--- src/rtl/secret_key_writer_if.sv ---
// Byte-stream write channel for secret_key_writer: valid/ready handshake plus data and frame end.
interface secret_key_writer_if;
    logic       wr_valid;
    logic       wr_ready;
    logic [7:0] wr_data;
    logic       wr_last;

    modport master (output wr_valid, output wr_data, output wr_last, input wr_ready);
    modport slave  (input wr_valid, input wr_data, input wr_last, output wr_ready);
endinterface

--- src/rtl/secret_key_writer.sv ---
// Assembles a framed 32-bit key from byte beats and commits it atomically; sticky lock until reset.
// Optional SECRET_KEY_WRITER_CHECKSUM_EN adds a fifth XOR checksum beat to every frame.
module secret_key_writer (
    input  logic                clk,
    input  logic                rst_n,
    secret_key_writer_if.slave  wr,
    input  logic                lock_req_i,
    output logic [31:0]         key_out_o,
    output logic                key_valid_o,
    output logic                commit_done_o,
    output logic                err_o,
    output logic                locked_o
);

`ifdef SECRET_KEY_WRITER_CHECKSUM_EN
    localparam int CNT_W = 3;
    localparam logic [CNT_W-1:0] LAST_IDX = 3'd4;
`else
    localparam int CNT_W = 2;
    localparam logic [CNT_W-1:0] LAST_IDX = 2'd3;
`endif
    localparam logic [CNT_W-1:0] CNT_ZERO = {CNT_W{1'b0}};
    localparam logic [CNT_W-1:0] CNT_ONE  = {{(CNT_W-1){1'b0}}, 1'b1};

    typedef enum logic [2:0] {
        ST_IDLE   = 3'd0,
        ST_LOAD   = 3'd1,
        ST_COMMIT = 3'd2,
        ST_DRAIN  = 3'd3,
        ST_LOCKED = 3'd4
    } state_t;

    state_t           state_q, state_d;
    logic [CNT_W-1:0] cnt_q, cnt_d;
    logic [31:0]      shadow_q, shadow_d;
    logic [31:0]      key_q, key_d;
    logic             key_valid_q, key_valid_d;
    logic             commit_done_q, commit_done_d;
    logic             err_q, err_d;
    logic             locked_q, locked_d;
    logic             wr_ready_s;
    logic             beat_s;

    // Lane indices beyond 3 (the checksum beat) leave the shadow untouched.
    function automatic logic [31:0] put_lane(input logic [31:0] shadow,
                                             input logic [CNT_W-1:0] lane,
                                             input logic [7:0] data);
        logic [31:0] res;
        res = shadow;
        for (int i = 0; i < 4; i++) begin
            if (int'(lane) == i) begin
                res[8*i +: 8] = data;
            end else begin
                res[8*i +: 8] = res[8*i +: 8];
            end
        end
        return res;
    endfunction

`ifdef SECRET_KEY_WRITER_CHECKSUM_EN
    function automatic logic [7:0] frame_xor(input logic [31:0] v);
        return v[7:0] ^ v[15:8] ^ v[23:16] ^ v[31:24];
    endfunction
`endif

    // Ready is a pure function of state and lock_req, never of wr_valid.
    always_comb begin
        wr_ready_s = 1'b0;
        case (state_q)
            ST_IDLE:  wr_ready_s = ~lock_req_i;
            ST_LOAD:  wr_ready_s = 1'b1;
            ST_DRAIN: wr_ready_s = 1'b1;
            default:  wr_ready_s = 1'b0;
        endcase
    end

    assign beat_s      = wr.wr_valid & wr_ready_s;
    assign wr.wr_ready = wr_ready_s;

    // Frame FSM next-state and registered-output logic.
    always_comb begin
        state_d       = state_q;
        cnt_d         = cnt_q;
        shadow_d      = shadow_q;
        key_d         = key_q;
        key_valid_d   = key_valid_q;
        commit_done_d = 1'b0;
        err_d         = 1'b0;
        case (state_q)
            ST_IDLE: begin
                cnt_d = CNT_ZERO;
                if (lock_req_i) begin
                    state_d = ST_LOCKED;
                end else if (beat_s) begin
                    if (wr.wr_last) begin
                        err_d    = 1'b1;
                        shadow_d = 32'h0000_0000;
                    end else begin
                        shadow_d = put_lane(shadow_q, CNT_ZERO, wr.wr_data);
                        cnt_d    = CNT_ONE;
                        state_d  = ST_LOAD;
                    end
                end else begin
                    state_d = ST_IDLE;
                end
            end
            ST_LOAD: begin
                if (beat_s) begin
                    shadow_d = put_lane(shadow_q, cnt_q, wr.wr_data);
                    if (cnt_q != LAST_IDX) begin
                        if (wr.wr_last) begin
                            err_d    = 1'b1;
                            shadow_d = 32'h0000_0000;
                            cnt_d    = CNT_ZERO;
                            state_d  = ST_IDLE;
                        end else begin
                            cnt_d = cnt_q + CNT_ONE;
                        end
                    end else if (wr.wr_last) begin
`ifdef SECRET_KEY_WRITER_CHECKSUM_EN
                        if (wr.wr_data == frame_xor(shadow_q)) begin
                            state_d = ST_COMMIT;
                        end else begin
                            err_d    = 1'b1;
                            shadow_d = 32'h0000_0000;
                            cnt_d    = CNT_ZERO;
                            state_d  = ST_IDLE;
                        end
`else
                        state_d = ST_COMMIT;
`endif
                    end else begin
                        err_d    = 1'b1;
                        shadow_d = 32'h0000_0000;
                        cnt_d    = CNT_ZERO;
                        state_d  = ST_DRAIN;
                    end
                end else begin
                    state_d = ST_LOAD;
                end
            end
            ST_COMMIT: begin
                key_d         = shadow_q;
                key_valid_d   = 1'b1;
                commit_done_d = 1'b1;
                shadow_d      = 32'h0000_0000;
                cnt_d         = CNT_ZERO;
                state_d       = ST_IDLE;
            end
            ST_DRAIN: begin
                cnt_d = CNT_ZERO;
                if (beat_s && wr.wr_last) begin
                    state_d = ST_IDLE;
                end else begin
                    state_d = ST_DRAIN;
                end
            end
            ST_LOCKED: begin
                err_d   = wr.wr_valid;
                state_d = ST_LOCKED;
            end
            default: begin
                state_d  = ST_IDLE;
                shadow_d = 32'h0000_0000;
                cnt_d    = CNT_ZERO;
            end
        endcase
        locked_d = (state_d == ST_LOCKED);
    end

    // State and output registers; reset discards any partial frame and the key.
    always_ff @(posedge clk or negedge rst_n) begin
        if (!rst_n) begin
            state_q       <= ST_IDLE;
            cnt_q         <= CNT_ZERO;
            shadow_q      <= 32'h0000_0000;
            key_q         <= 32'h0000_0000;
            key_valid_q   <= 1'b0;
            commit_done_q <= 1'b0;
            err_q         <= 1'b0;
            locked_q      <= 1'b0;
        end else begin
            state_q       <= state_d;
            cnt_q         <= cnt_d;
            shadow_q      <= shadow_d;
            key_q         <= key_d;
            key_valid_q   <= key_valid_d;
            commit_done_q <= commit_done_d;
            err_q         <= err_d;
            locked_q      <= locked_d;
        end
    end

    assign key_out_o     = key_q;
    assign key_valid_o   = key_valid_q;
    assign commit_done_o = commit_done_q;
    assign err_o         = err_q;
    assign locked_o      = locked_q;

endmodule

--- src/flat_wrapper.sv ---
// flat-port wrapper written by rule: the top's interface ports become plain ports
module secret_key_writer_flat 
  (clk, rst_n, lock_req_i, key_out_o, key_valid_o, commit_done_o, err_o, locked_o, wr_wr_valid, wr_wr_data, wr_wr_last, wr_wr_ready);
  secret_key_writer_if wr_i ();
  input  logic clk;
  input  logic rst_n;
  input  logic lock_req_i;
  output logic [31:0] key_out_o;
  output logic key_valid_o;
  output logic commit_done_o;
  output logic err_o;
  output logic locked_o;
  input wire logic [$bits(wr_i.wr_valid)-1:0] wr_wr_valid;
  input wire logic [$bits(wr_i.wr_data)-1:0] wr_wr_data;
  input wire logic [$bits(wr_i.wr_last)-1:0] wr_wr_last;
  output wire logic [$bits(wr_i.wr_ready)-1:0] wr_wr_ready;
  assign wr_i.wr_valid = wr_wr_valid;
  assign wr_i.wr_data = wr_wr_data;
  assign wr_i.wr_last = wr_wr_last;
  assign wr_wr_ready = wr_i.wr_ready;
  secret_key_writer u_core (.clk(clk), .rst_n(rst_n), .wr(wr_i), .lock_req_i(lock_req_i), .key_out_o(key_out_o), .key_valid_o(key_valid_o), .commit_done_o(commit_done_o), .err_o(err_o), .locked_o(locked_o));
endmodule
--- config.mk ---
export PLATFORM = asap7
export DESIGN_NAME = secret_key_writer_flat
export DESIGN_NICKNAME = d
export VERILOG_FILES = /design/src/rtl/secret_key_writer_if.sv /design/src/rtl/secret_key_writer.sv /design/src/flat_wrapper.sv
export SDC_FILE = /design/constraint.sdc
export NUM_CORES = 1
export LEC_CHECK = 0
export BUFFER_PORTS_ARGS = -buffer_cell BUFx2_ASAP7_75t_R
export CORE_ASPECT_RATIO = 1.5
export CORE_UTILIZATION = 50
export CORNER = WC
export DETAILED_ROUTE_END_ITERATION = 10
export GPL_TIMING_DRIVEN = 0
export MAX_ROUTING_LAYER = M5
export PLACE_DENSITY = 0.72
export SETUP_SLACK_MARGIN = 40.0
export SYNTH_ARGS = -nofsm -noshare
export SYNTH_HDL_FRONTEND = slang
export SYNTH_SLANG_ARGS = --single-unit
--- constraint.sdc ---
# times in ps, capacitances in fF
create_clock -name clk -period 530 [get_ports clk]
set_input_delay 106 -clock clk [delete_from_list [all_inputs] [get_ports clk]]
set_output_delay 106 -clock clk [all_outputs]
set_load 10 [all_outputs]
==> out/qor.txt, run 1 <==
PwrDens: 3030 nW/um^2
Worst EP required: 424 ps
reg-to-reg startpoint: u_core.state_q[1]
Seq pwr share: 40.8%
leakage: 0.659 uW
ranking of synthesized cells by area: DFFASRHQNx1, AO22x2, OA21x2
Setup crit start kind: register
share of layout cells above drive strength 1: 36.9%
largest fanout on the critical path: 7
ratio of final minimum period to clock period: 86.1%
cell family with most CP delay: buffers and inverters
Switch Pwr: 52.5 uW
library cells used by synthesis: 30
routed length per instance: 1.60 um
Clock Latency Late Sink: 90 ps
CP arrival: 350 ps
cells after synthesis: 308
drt first pass iters: 3
M4 Routed Length: 52 um
Post-Synthesis Cell Area: 47.9 um^2
vias in the first global route: 3077
Routed M2 length: 299 um
post-place instance area: 57.7 um^2
Internal: 127 uW
full die area: 140 um^2
crit path kind: reg -> out
achievable frequency: 2190 MHz
antenna cells: 0
routing usage on M3: 17.8%
Final Max Tran Viols: 0
Inserted Clock Buffers: 9
Buffers & Inverters on Critical Path: 3
Sw Share: 29.1%
max_slew headroom: 63.2%
Worst VDD drop: 0.000949 V
RD Place Congestion: 0.537
Worst R2R End: u_core.shadow_q[17]
total negative slack: 0 ps
Yosys Warn Count: 1
initial core utilization: 50.8%
Crit. End Element: output port
# IOs: 50
Global Route M2 Usage: 16.5%
largest net degree at the start of global routing: 29
CTS Sinks: 72
Finished Cell Area: 59.6 um^2
Slowest-stage cell, CP: DFFASRHQNx1
R2R setup slack: 95 ps
post-synthesis sequential area ratio: 57.0%
CTS resizes: 0
Cell Rows: 44
Final setup violation count: 0
DRC violations left: 0
Initial DRC Count: 59
critical path's largest stage delay: 95 ps
M3 Routed Length: 469 um
htree depth: 3
M4 global-route usage: 1.76%
GRT busiest layer: M3
Area Overhead vs Synth: 24.4%
worst hold slack: 22.9 ps
Synth Register Bits: 72
CTS tree: built
Fillers: 531
RSZ-0062 raised after global routing: no
Die X: 9.99 um
Overflow after GRT: 0
min-delay worst type: in -> async
Die Height: 14.0 um
Final Skew: 5.79 ps
Final HPWL DP: 656 um
cells along the critical path: BUFx6f > INVx4 > AO21x1 > AND2x2 > BUFx2
Clk pwr share: 50.0%
routed vias/inst: 5.82
first-pass GRT wire length: 1.43 mm
Tightest Pin Transition: 118 ps
Root Buffer: BUFx4
I/O Buffers: 48
Detailed Route WL: 854 um
Post-CTS Hold Fix Bufs: 0
status: finished, final reports clean
final hold violations: 0
Avg Inst Size Synth: 0.156 um^2
Max clock buf depth: 2
GR Util All Layers: 10.6%
MaxCap Viol Count: 0
Synth area leader: DFFASRHQNx1
antenna-violating nets left: 0
nets: 453
Gate power share: 9.2%
via count: 3100
Core ar.: 94.3 um^2
clock-pin slew on the worst setup and hold paths: 32 ps
FF-to-FF path depth: 5
minimum clock period after layout: 456 ps
Post-CTS Setup Bufs: 0
top cell type's share of synthesized area: 57.0%
[power groups by stage]
stage	sequential, uW	clock [uW]	combinational, uW
after floorplan	75.6	0	10.0
after global placement	75.7	0	15.1
after detailed placement	75.8	0	16.5
after CTS	73.7	91.5	16.5
after global routing	73.7	95.8	17.7
final	73.7	90.1	16.6
[layout by cell type, fill, tap and decap left out, types with 2 or more instances in the layout]
master       Yosys  final
OA21x2          37     37
AO21x2           3      3
BUFx2            4     53
BUFx3            4      5
TIEHIx1          1     72
AND4x1           3      3
AND4x2           2      2
AO33x2           2      2
AO32x1           2      2
BUFx10           0      2
BUFx8            0      2
INVx1           74     74
AO21x1           8      8
BUFx6f           2      2
AO22x2          32     32
AND2x2           3      3
NOR2x1           3      3
NAND2x1         38     38
DFFASRHQNx1     72     72
AOI21x1          2      2
AND3x1           3      3
BUFx4            0      9
OR3x1            3      3
[cells by family after synthesis]
| kind of cell | after synthesis | share of synthesized area (%) |
|---|---|---|
| simple gates | 60 | 11.8 |
| xor+xnor | 1 | 0.335 |
| flops | 72 | 57.0 |
| buf+inv | 87 | 9.25 |
| other cells | 1 | 0.0913 |
| compound gates | 87 | 21.6 |
[registers in the layout, indices dropped and copies added, names as in the netlist]
signal and flops:
u_core.err_o 1, u_core.locked_o 1, u_core.commit_done_o 1, u_core.cnt_q 2, u_core.shadow_q 32, u_core.key_valid_o 1
u_core.state_q 2, u_core.key_out_o 32
[per-stage QoR]
step           utilization (%)  std cells  total power [uW]  setup slack [ps]
2_1_floorplan                -        379              85.6               143
3_3_place_gp              60.5        515              90.9               110
3_5_place_dp              61.1        517              92.2               106
4_1_cts                   63.2        533               182              70.7
5_1_grt                   63.2        533               187              57.1
6_report                  63.2        533               180              73.7
[area by class of cell]
class | count | area, um^2 | area share (%)
flip-flops and latches | 72 | 27.3 | 45.8
multi-input cells | 148 | 16.1 | 27.1
repair buffers | 50 | 4.10 | 6.88
inverters | 76 | 3.38 | 5.68
tie cells | 72 | 3.15 | 5.29
well taps | 88 | 2.57 | 4.31
clock buffers | 15 | 1.82 | 3.06
plain buffers | 11 | 1.05 | 1.76
clock inverters | 1 | 0.0729 | 0.122
[routing by layer]
metal  vias up  part of all wire (%)
M7           -                     0
M6           0                     0
M5           0                   3.7
M4          40                   6.1
M3         137                    55
M2        1740                    35
M1        1183                     -
[how the worst max path moves through the flow]
stage / startpoint / endpoint / slack (ps) / cells past startpoint
after floorplan: u_core.state_q[1] / u_core.shadow_q[0] / 143 / 5
after global placement: u_core.state_q[1] / u_core.shadow_q[13] / 110 / 5
after detailed placement: u_core.state_q[1] / u_core.key_out_o[28] / 106 / 5
after CTS: u_core.state_q[0] / wr_wr_ready / 71 / 5
after global routing: u_core.state_q[0] / wr_wr_ready / 57 / 5
final: u_core.state_q[0] / wr_wr_ready / 74 / 5
[cell usage after synthesis (all sizes together)]
master	n
AND2	3
AND3	4
AND4	5
AND5	1
AO21	11
AO22	32
AO32	2
AO33	2
AOI21	2
BUF	11
DFFASRHQN	72
INV	76
NAND2	38
NOR2	4
OA21	37
OA211	1
OR2	1
OR3	3
OR4	1
TIEHI	1
XNOR2	1
[worst reg2reg max path: stages, from the launching register on]
cell and delay, ps:
DFFASRHQNx1 119, INVx1 57, OA211x2 69, AOI21x1 34, AND4x2 80, AO22x2 48
Power figures use the tool's default switching activity.
==> inputs of run 2 (changes only) <==
==> constraint.sdc (replaced) <==
# times in ps, capacitances in fF
create_clock -name clk -period 530 [get_ports clk]
set_input_delay 53 -clock clk [delete_from_list [all_inputs] [get_ports clk]]
set_output_delay 53 -clock clk [all_outputs]
set_load 10 [all_outputs]
==> out/qor.txt, run 2 (synthesized netlist as in run 1, its figures left out) <==
status: finished, final reports clean
Final setup violation count: 0 (unchanged)
RSZ-0062 raised after global routing: no
routed length per instance: 1.59 um (-0.94%)
Setup crit start kind: register
antenna cells: 0 (unchanged)
via count: 3144 (+1.4%)
largest net degree at the start of global routing: 29 (unchanged)
crit path kind: reg -> reg
Gate power share: 9.8% (+0.6 points)
Final Skew: 5.80 ps (+0.0146 ps)
Core ar.: 94.3 um^2 (unchanged)
RD Place Congestion: 0.537 (unchanged)
first-pass GRT wire length: 1.44 mm (+0.98%)
Global Route M2 Usage: 16.6% (+0.055 points)
CTS Sinks: 72 (unchanged)
GR Util All Layers: 10.7% (+0.094 points)
Tightest Pin Transition: 144 ps (+26.2 ps)
initial core utilization: 50.8% (unchanged)
M4 global-route usage: 1.82% (+0.059 points)
pre-CTS WS: 106 ps (unchanged)
largest fanout on the critical path: 8 (+1)
commonest non-fill, non-tap cell in the layout: INVx1
Initial DRC Count: 50 (-15%)
nets: 465 (+2.6%)
leakage: 0.670 uW (+1.7%)
final std cells w/o fill: 545 (+2.3%)
final hold violations: 0 (unchanged)
max_slew headroom: 55.0% (-8.2 points)
clock-pin slew on the worst setup and hold paths: 33 ps (about the same)
routed vias/inst: 5.77 (-0.81%)
dpl cells: 517 (unchanged)
minimum clock period after layout: 435 ps (-21.1 ps)
Final HPWL DP: 656 um (unchanged)
DRC violations left: 0 (unchanged)
Crit. End Element: register
min-delay worst type: in -> async
Final Max Tran Viols: 0 (unchanged)
Overflow after GRT: 0 (unchanged)
total negative slack: 0 ps (unchanged)
Clk pwr share: 49.7% (-0.3 points)
commonest non-fill, non-tap cells in the layout: INVx1, DFFASRHQNx1, TIEHIx1, BUFx2, NAND2x1
share of layout cells above drive strength 1: 38.5% (+1.7 points)
htree depth: 3 (unchanged)
Detailed Route WL: 865 um (+1.3%)
Area Overhead vs Synth: 26.2%
antenna-violating nets left: 0 (unchanged)
Cell Rows: 44 (unchanged)
I/O Buffers: 48 (unchanged)
Switch Pwr: 53.1 uW (+1.1%)
Root Buffer: BUFx4
Setup WS post-layout: 94.8 ps (+21.1 ps)
Internal: 128 uW (+0.67%)
ratio of final minimum period to clock period: 82.1% (-4.0 points)
Worst EP required: 590 ps (+166 ps)
achievable frequency: 2300 MHz (+4.9%)
vias in the first global route: 3107 (+0.97%)
Sw Share: 29.2% (+0.088 points)
Seq pwr share: 40.5% (-0.3 points)
full die area: 140 um^2 (unchanged)
Die Height: 14.0 um (unchanged)
# IOs: 50 (unchanged)
PwrDens: 3010 nW/um^2 (-0.66%)
MaxCap Viol Count: 0 (unchanged)
CTS resizes: 0 (unchanged)
drt first pass iters: 3 (unchanged)
Max clock buf depth: 2 (unchanged)
Die X: 9.99 um (unchanged)
Worst VDD drop: 0.000951 V (+0.28%)
GRT busiest layer: M3
routing usage on M3: 17.9% (+0.18 points)
CP arrival: 496 ps (+145 ps)
Inserted Clock Buffers: 9 (unchanged)
CTS tree: built
Clock Latency Late Sink: 90 ps (about the same)
==> run 2: cell types whose count changed in the layout (fill, tap and decap cells not counted), sizes merged <==
| cell | delta |
|---|---|
| BUF | +12 |
==> run 2: power by group through the flow <==
stage | Clock (uW) | Combinational [uW] | Sequential [uW]
after floorplan | 0 | 10.0 | 75.6
after global placement | 0 | 15.1 | 75.7
after detailed placement | 0 | 16.5 | 75.8
after CTS | 91.5 | 17.0 | 73.7
after global routing | 95.8 | 19.0 | 73.7
final | 90.3 | 17.8 | 73.7
==> run 2: final cells by class <==
| cell class | instances | area, um^2 |
|---|---|---|
| Fill cell | 522 | 33.9 |
| Sequential cell | 72 | 27.3 |
| Multi-Input combinational cell | 148 | 16.1 |
| Timing Repair Buffer | 62 | 4.97 |
| Inverter | 76 | 3.38 |
| Tie cell | 72 | 3.15 |
| Tap cell | 88 | 2.57 |
| Clock buffer | 15 | 1.82 |
| Buffer | 11 | 1.05 |
| Clock inverter | 1 | 0.0729 |
==> run 2: path summary, 6_finish.rpt <==
path	from	endpoint	slack (ps)	depth (start not counted)
max	u_core.state_q[1]	u_core.shadow_q[17]	95	5
min	rst_n	u_core.key_out_o[10]	6	3
max reg2reg	u_core.state_q[1]	u_core.shadow_q[17]	95	5
min reg2reg	u_core.shadow_q[16]	u_core.key_out_o[16]	99	2
max in group asynchronous	rst_n	u_core.state_q[1]	446	3
min in group clk	wr_wr_last	u_core.err_o	23	3
==> run 2: what timing repair did <==
action                                 4_1_cts  5_1_grt
endpoints found under the hold margin       29       20
setup buffers                                0        0
hold buffers                                 5        7
==> run 2: stage by stage <==
| step | instance area [um^2] | util (%) | hold slack [ps] | total power, uW |
|---|---|---|---|---|
| finish | 60.4 | 64.1 | 6.23 | 182 |
| global route | 60.4 | 64.1 | 2.41 | 189 |
| CTS | 59.9 | 63.5 | 0.588 | 182 |
| detailed placement | 57.7 | 61.1 | 75.0 | 92.2 |
| global placement | 57.1 | 60.5 | 96.2 | 90.9 |
| floorplan | 51.0 | - | 24.8 | 85.6 |
==> run 2: layer usage <==
layer | wire length (um) | vias to the layer above | part of all wire (%)
M7 | 0 | - | 0
M6 | 0 | 0 | 0
M5 | 35 | 0 | 4.0
M4 | 58 | 42 | 6.7
M3 | 473 | 146 | 55
M2 | 298 | 1749 | 34
M1 | - | 1207 | -
==> run 2: worst max-delay path, cell delays in order, from the launching register on <==
cell	delay [ps]
DFFASRHQNx1	118
INVx1	56
OA211x2	69
AOI21x1	34
AND4x2	81
AO22x2	47
==> inputs of run 3 (changes only) <==
--- a/config.mk
+++ b/config.mk
@@ -12,7 +12,7 @@
 export DETAILED_ROUTE_END_ITERATION = 10
 export GPL_TIMING_DRIVEN = 0
 export MAX_ROUTING_LAYER = M5
-export PLACE_DENSITY = 0.72
+export PLACE_DENSITY = 0.75
 export SETUP_SLACK_MARGIN = 40.0
 export SYNTH_ARGS = -nofsm -noshare
 export SYNTH_HDL_FRONTEND = slang
==> constraint.sdc (replaced) <==
# times in ps, capacitances in fF
create_clock -name clk -period 380 [get_ports clk]
set_input_delay 38 -clock clk [delete_from_list [all_inputs] [get_ports clk]]
set_output_delay 38 -clock clk [all_outputs]
set_load 10 [all_outputs]
==> out/qor.txt, run 3 (synthesized netlist as in run 1, its figures left out) <==
Buffers & Inverters on Critical Path: 2 (+1)
first-pass GRT wire length: 1.52 mm (+5.3%)
routed length per instance: 1.64 um (+3.2%)
RSZ-0062 raised after global routing: yes
ratio of final minimum period to clock period: 105%
Switch Pwr: 75.2 uW (+42%)
Fillers: 440 (-16%)
cells along the critical path: BUFx3 > AO21x1 > AND2x2 > BUFx6f
DRC violations left: 0 (unchanged)
I/O Buffers: 48 (unchanged)
R2R setup slack: -18 ps (-113 ps)
Internal: 158 uW (+23%)
Worst EP required: 342 ps (-248 ps)
Routed M2 length: 311 um (+4.4%)
cell family with most CP delay: flip-flops
Final HPWL DP: 642 um (-2.1%)
commonest non-fill, non-tap cells in the layout: INVx1, DFFASRHQNx1, TIEHIx1, BUFx2, OA21x2
MaxCap Viol Count: 0 (unchanged)
clock-pin slew on the worst setup and hold paths: 32 ps (about the same)
critical path's largest stage delay: 125 ps (+6 ps)
Worst VDD drop: 0.00142 V (+49%)
initial core utilization: 50.8% (unchanged)
Crit. End Element: output port
Inserted Clock Buffers: 9 (unchanged)
Area Overhead vs Synth: 38.3%
Clk pwr share: 44.4% (-5.3 points)
leakage: 0.909 uW (+36%)
reg-to-reg startpoint: u_core.state_q[1]
CTS tree: built
Cell Rows: 44 (unchanged)
Max clock buf depth: 2 (unchanged)
Setup crit start kind: register
Core ar.: 94.3 um^2 (unchanged)
Overflow after GRT: 0 (unchanged)
via count: 3301 (+5.0%)
Final setup violation count: 33 (+33)
GR Util All Layers: 11.3% (+0.58 points)
Clock Latency Late Sink: 91 ps (+2 ps)
Seq pwr share: 44.0% (+3.5 points)
Die X: 9.99 um (unchanged)
Die Height: 14.0 um (unchanged)
CTS Sinks: 72 (unchanged)
nets: 490 (+5.4%)
crit path kind: reg -> out
FF-to-FF path depth: 5 (unchanged)
Final Skew: 6.63 ps (+0.827 ps)
CP arrival: 360 ps (-135 ps)
min-delay worst type: in -> async
Initial DRC Count: 67 (+34%)
minimum clock period after layout: 398 ps
Slowest-stage cell, CP: DFFASRHQNx1
post-layout util: 70.2% (+6.1 points)
area occupied by multi-input gates: 17.3 um^2 (+7.2%)
Sw Share: 32.2% (+3.0 points)
final hold violations: 0 (unchanged)
max_slew headroom: 71.8% (+17 points)
antenna-violating nets left: 0 (unchanged)
antenna cells: 0 (unchanged)
M3 Routed Length: 523 um (+11%)
Gate power share: 11.6% (+1.8 points)
Final Max Tran Viols: 0 (unchanged)
vias in the first global route: 3123 (+0.51%)
routed vias/inst: 5.80 (+0.57%)
# IOs: 50 (unchanged)
htree depth: 3 (unchanged)
PwrDens: 3530 nW/um^2 (+17%)
Setup WS post-layout: -18.2 ps (-113 ps)
M4 Routed Length: 62 um (+6.9%)
status: finished with violations
share of layout cells above drive strength 1: 45.5% (+7.0 points)
Reg area: 27.3 um^2 (unchanged)
dpl cells: 518 (+0.19%)
full die area: 140 um^2 (unchanged)
drt first pass iters: 3 (unchanged)
commonest non-fill, non-tap cell in the layout: INVx1
Worst R2R End: u_core.shadow_q[19]
achievable frequency: 2510 MHz
failing checks: negative setup slack
final std cells w/o fill: 569 (+4.4%)
largest net degree at the start of global routing: 22 (-24%)
Tightest Pin Transition: 90.2 ps (-53.8 ps)
Root Buffer: BUFx4
RD Place Congestion: 0.560 (+4.3%)
Detailed Route WL: 932 um (+7.7%)
largest fanout on the critical path: 5 (-3)
run 3: final cells by class:
type	instances	area share (%)
multi-input combinational	148	26.1
timing repair buffer	87	13.3
tap	88	3.87
clock buffer	12	1.87
buffer	11	3.30
sequential	72	41.2
inverter	76	5.24
clock inverter	3	0.330
tie	72	4.76
run 3: power by group through the flow:
stage / clock, uW / sequential, uW / combinational, uW
floorplan: 0 / 105 / 13.9
global placement: 0 / 106 / 21.0
detailed placement: 0 / 106 / 23.2
CTS: 106 / 103 / 26.3
global route: 111 / 103 / 28.7
finish: 104 / 103 / 27.1
run 3: what timing repair did:
item                       4_1_cts  5_1_grt
gates cloned                     5        0
pin swaps                        9        9
hold buffers                    13        0
setup buffers                   10        8
setup endpoints to repair       68       70
resized for setup               65        6
hold endpoints to repair        66        0
run 3: worst max-delay path by stage:
stage                                     end  cells after the start  slack (ps)         startpoint
after global routing              wr_wr_ready                      4         -26  u_core.state_q[1]
after global placement    u_core.shadow_q[16]                      5         -23  u_core.state_q[1]
after floorplan           u_core.shadow_q[10]                      5          10  u_core.state_q[1]
after detailed placement  u_core.shadow_q[19]                      5         -24  u_core.state_q[1]
final                             wr_wr_ready                      4         -18  u_core.state_q[1]
after CTS                 u_core.shadow_q[19]                      5          -9  u_core.state_q[1]
run 3: layer usage:
metal | up-vias | track usage, % | part of all wire, %
M1 | 1256 | - | -
M2 | 1828 | 17.0 | 33
M3 | 172 | 19.2 | 56
M4 | 45 | 2.56 | 6.7
M5 | 0 | 3.14 | 3.6
M6 | 0 | - | 0
M7 | - | - | 0
run 3: tightest hold or removal path, stage by stage:
cell     delay (ps)
BUFx2            19
BUFx2            23
BUFx3            25
BUFx12f          30
run 3: stage by stage:
stage                     instance area [um^2]  TNS, ps  hold slack (ps)  setup slack [ps]  total power (uW)
after floorplan                           51.3        0             9.75              9.98               119
after global placement                    57.3     -534             79.3             -22.8               127
after detailed placement                  58.1     -539             45.9             -23.6               129
after CTS                                 65.2     -158             3.14             -8.70               235
after global routing                      66.2     -657             2.44             -26.5               242
final                                     66.2     -393             4.77             -18.2               234
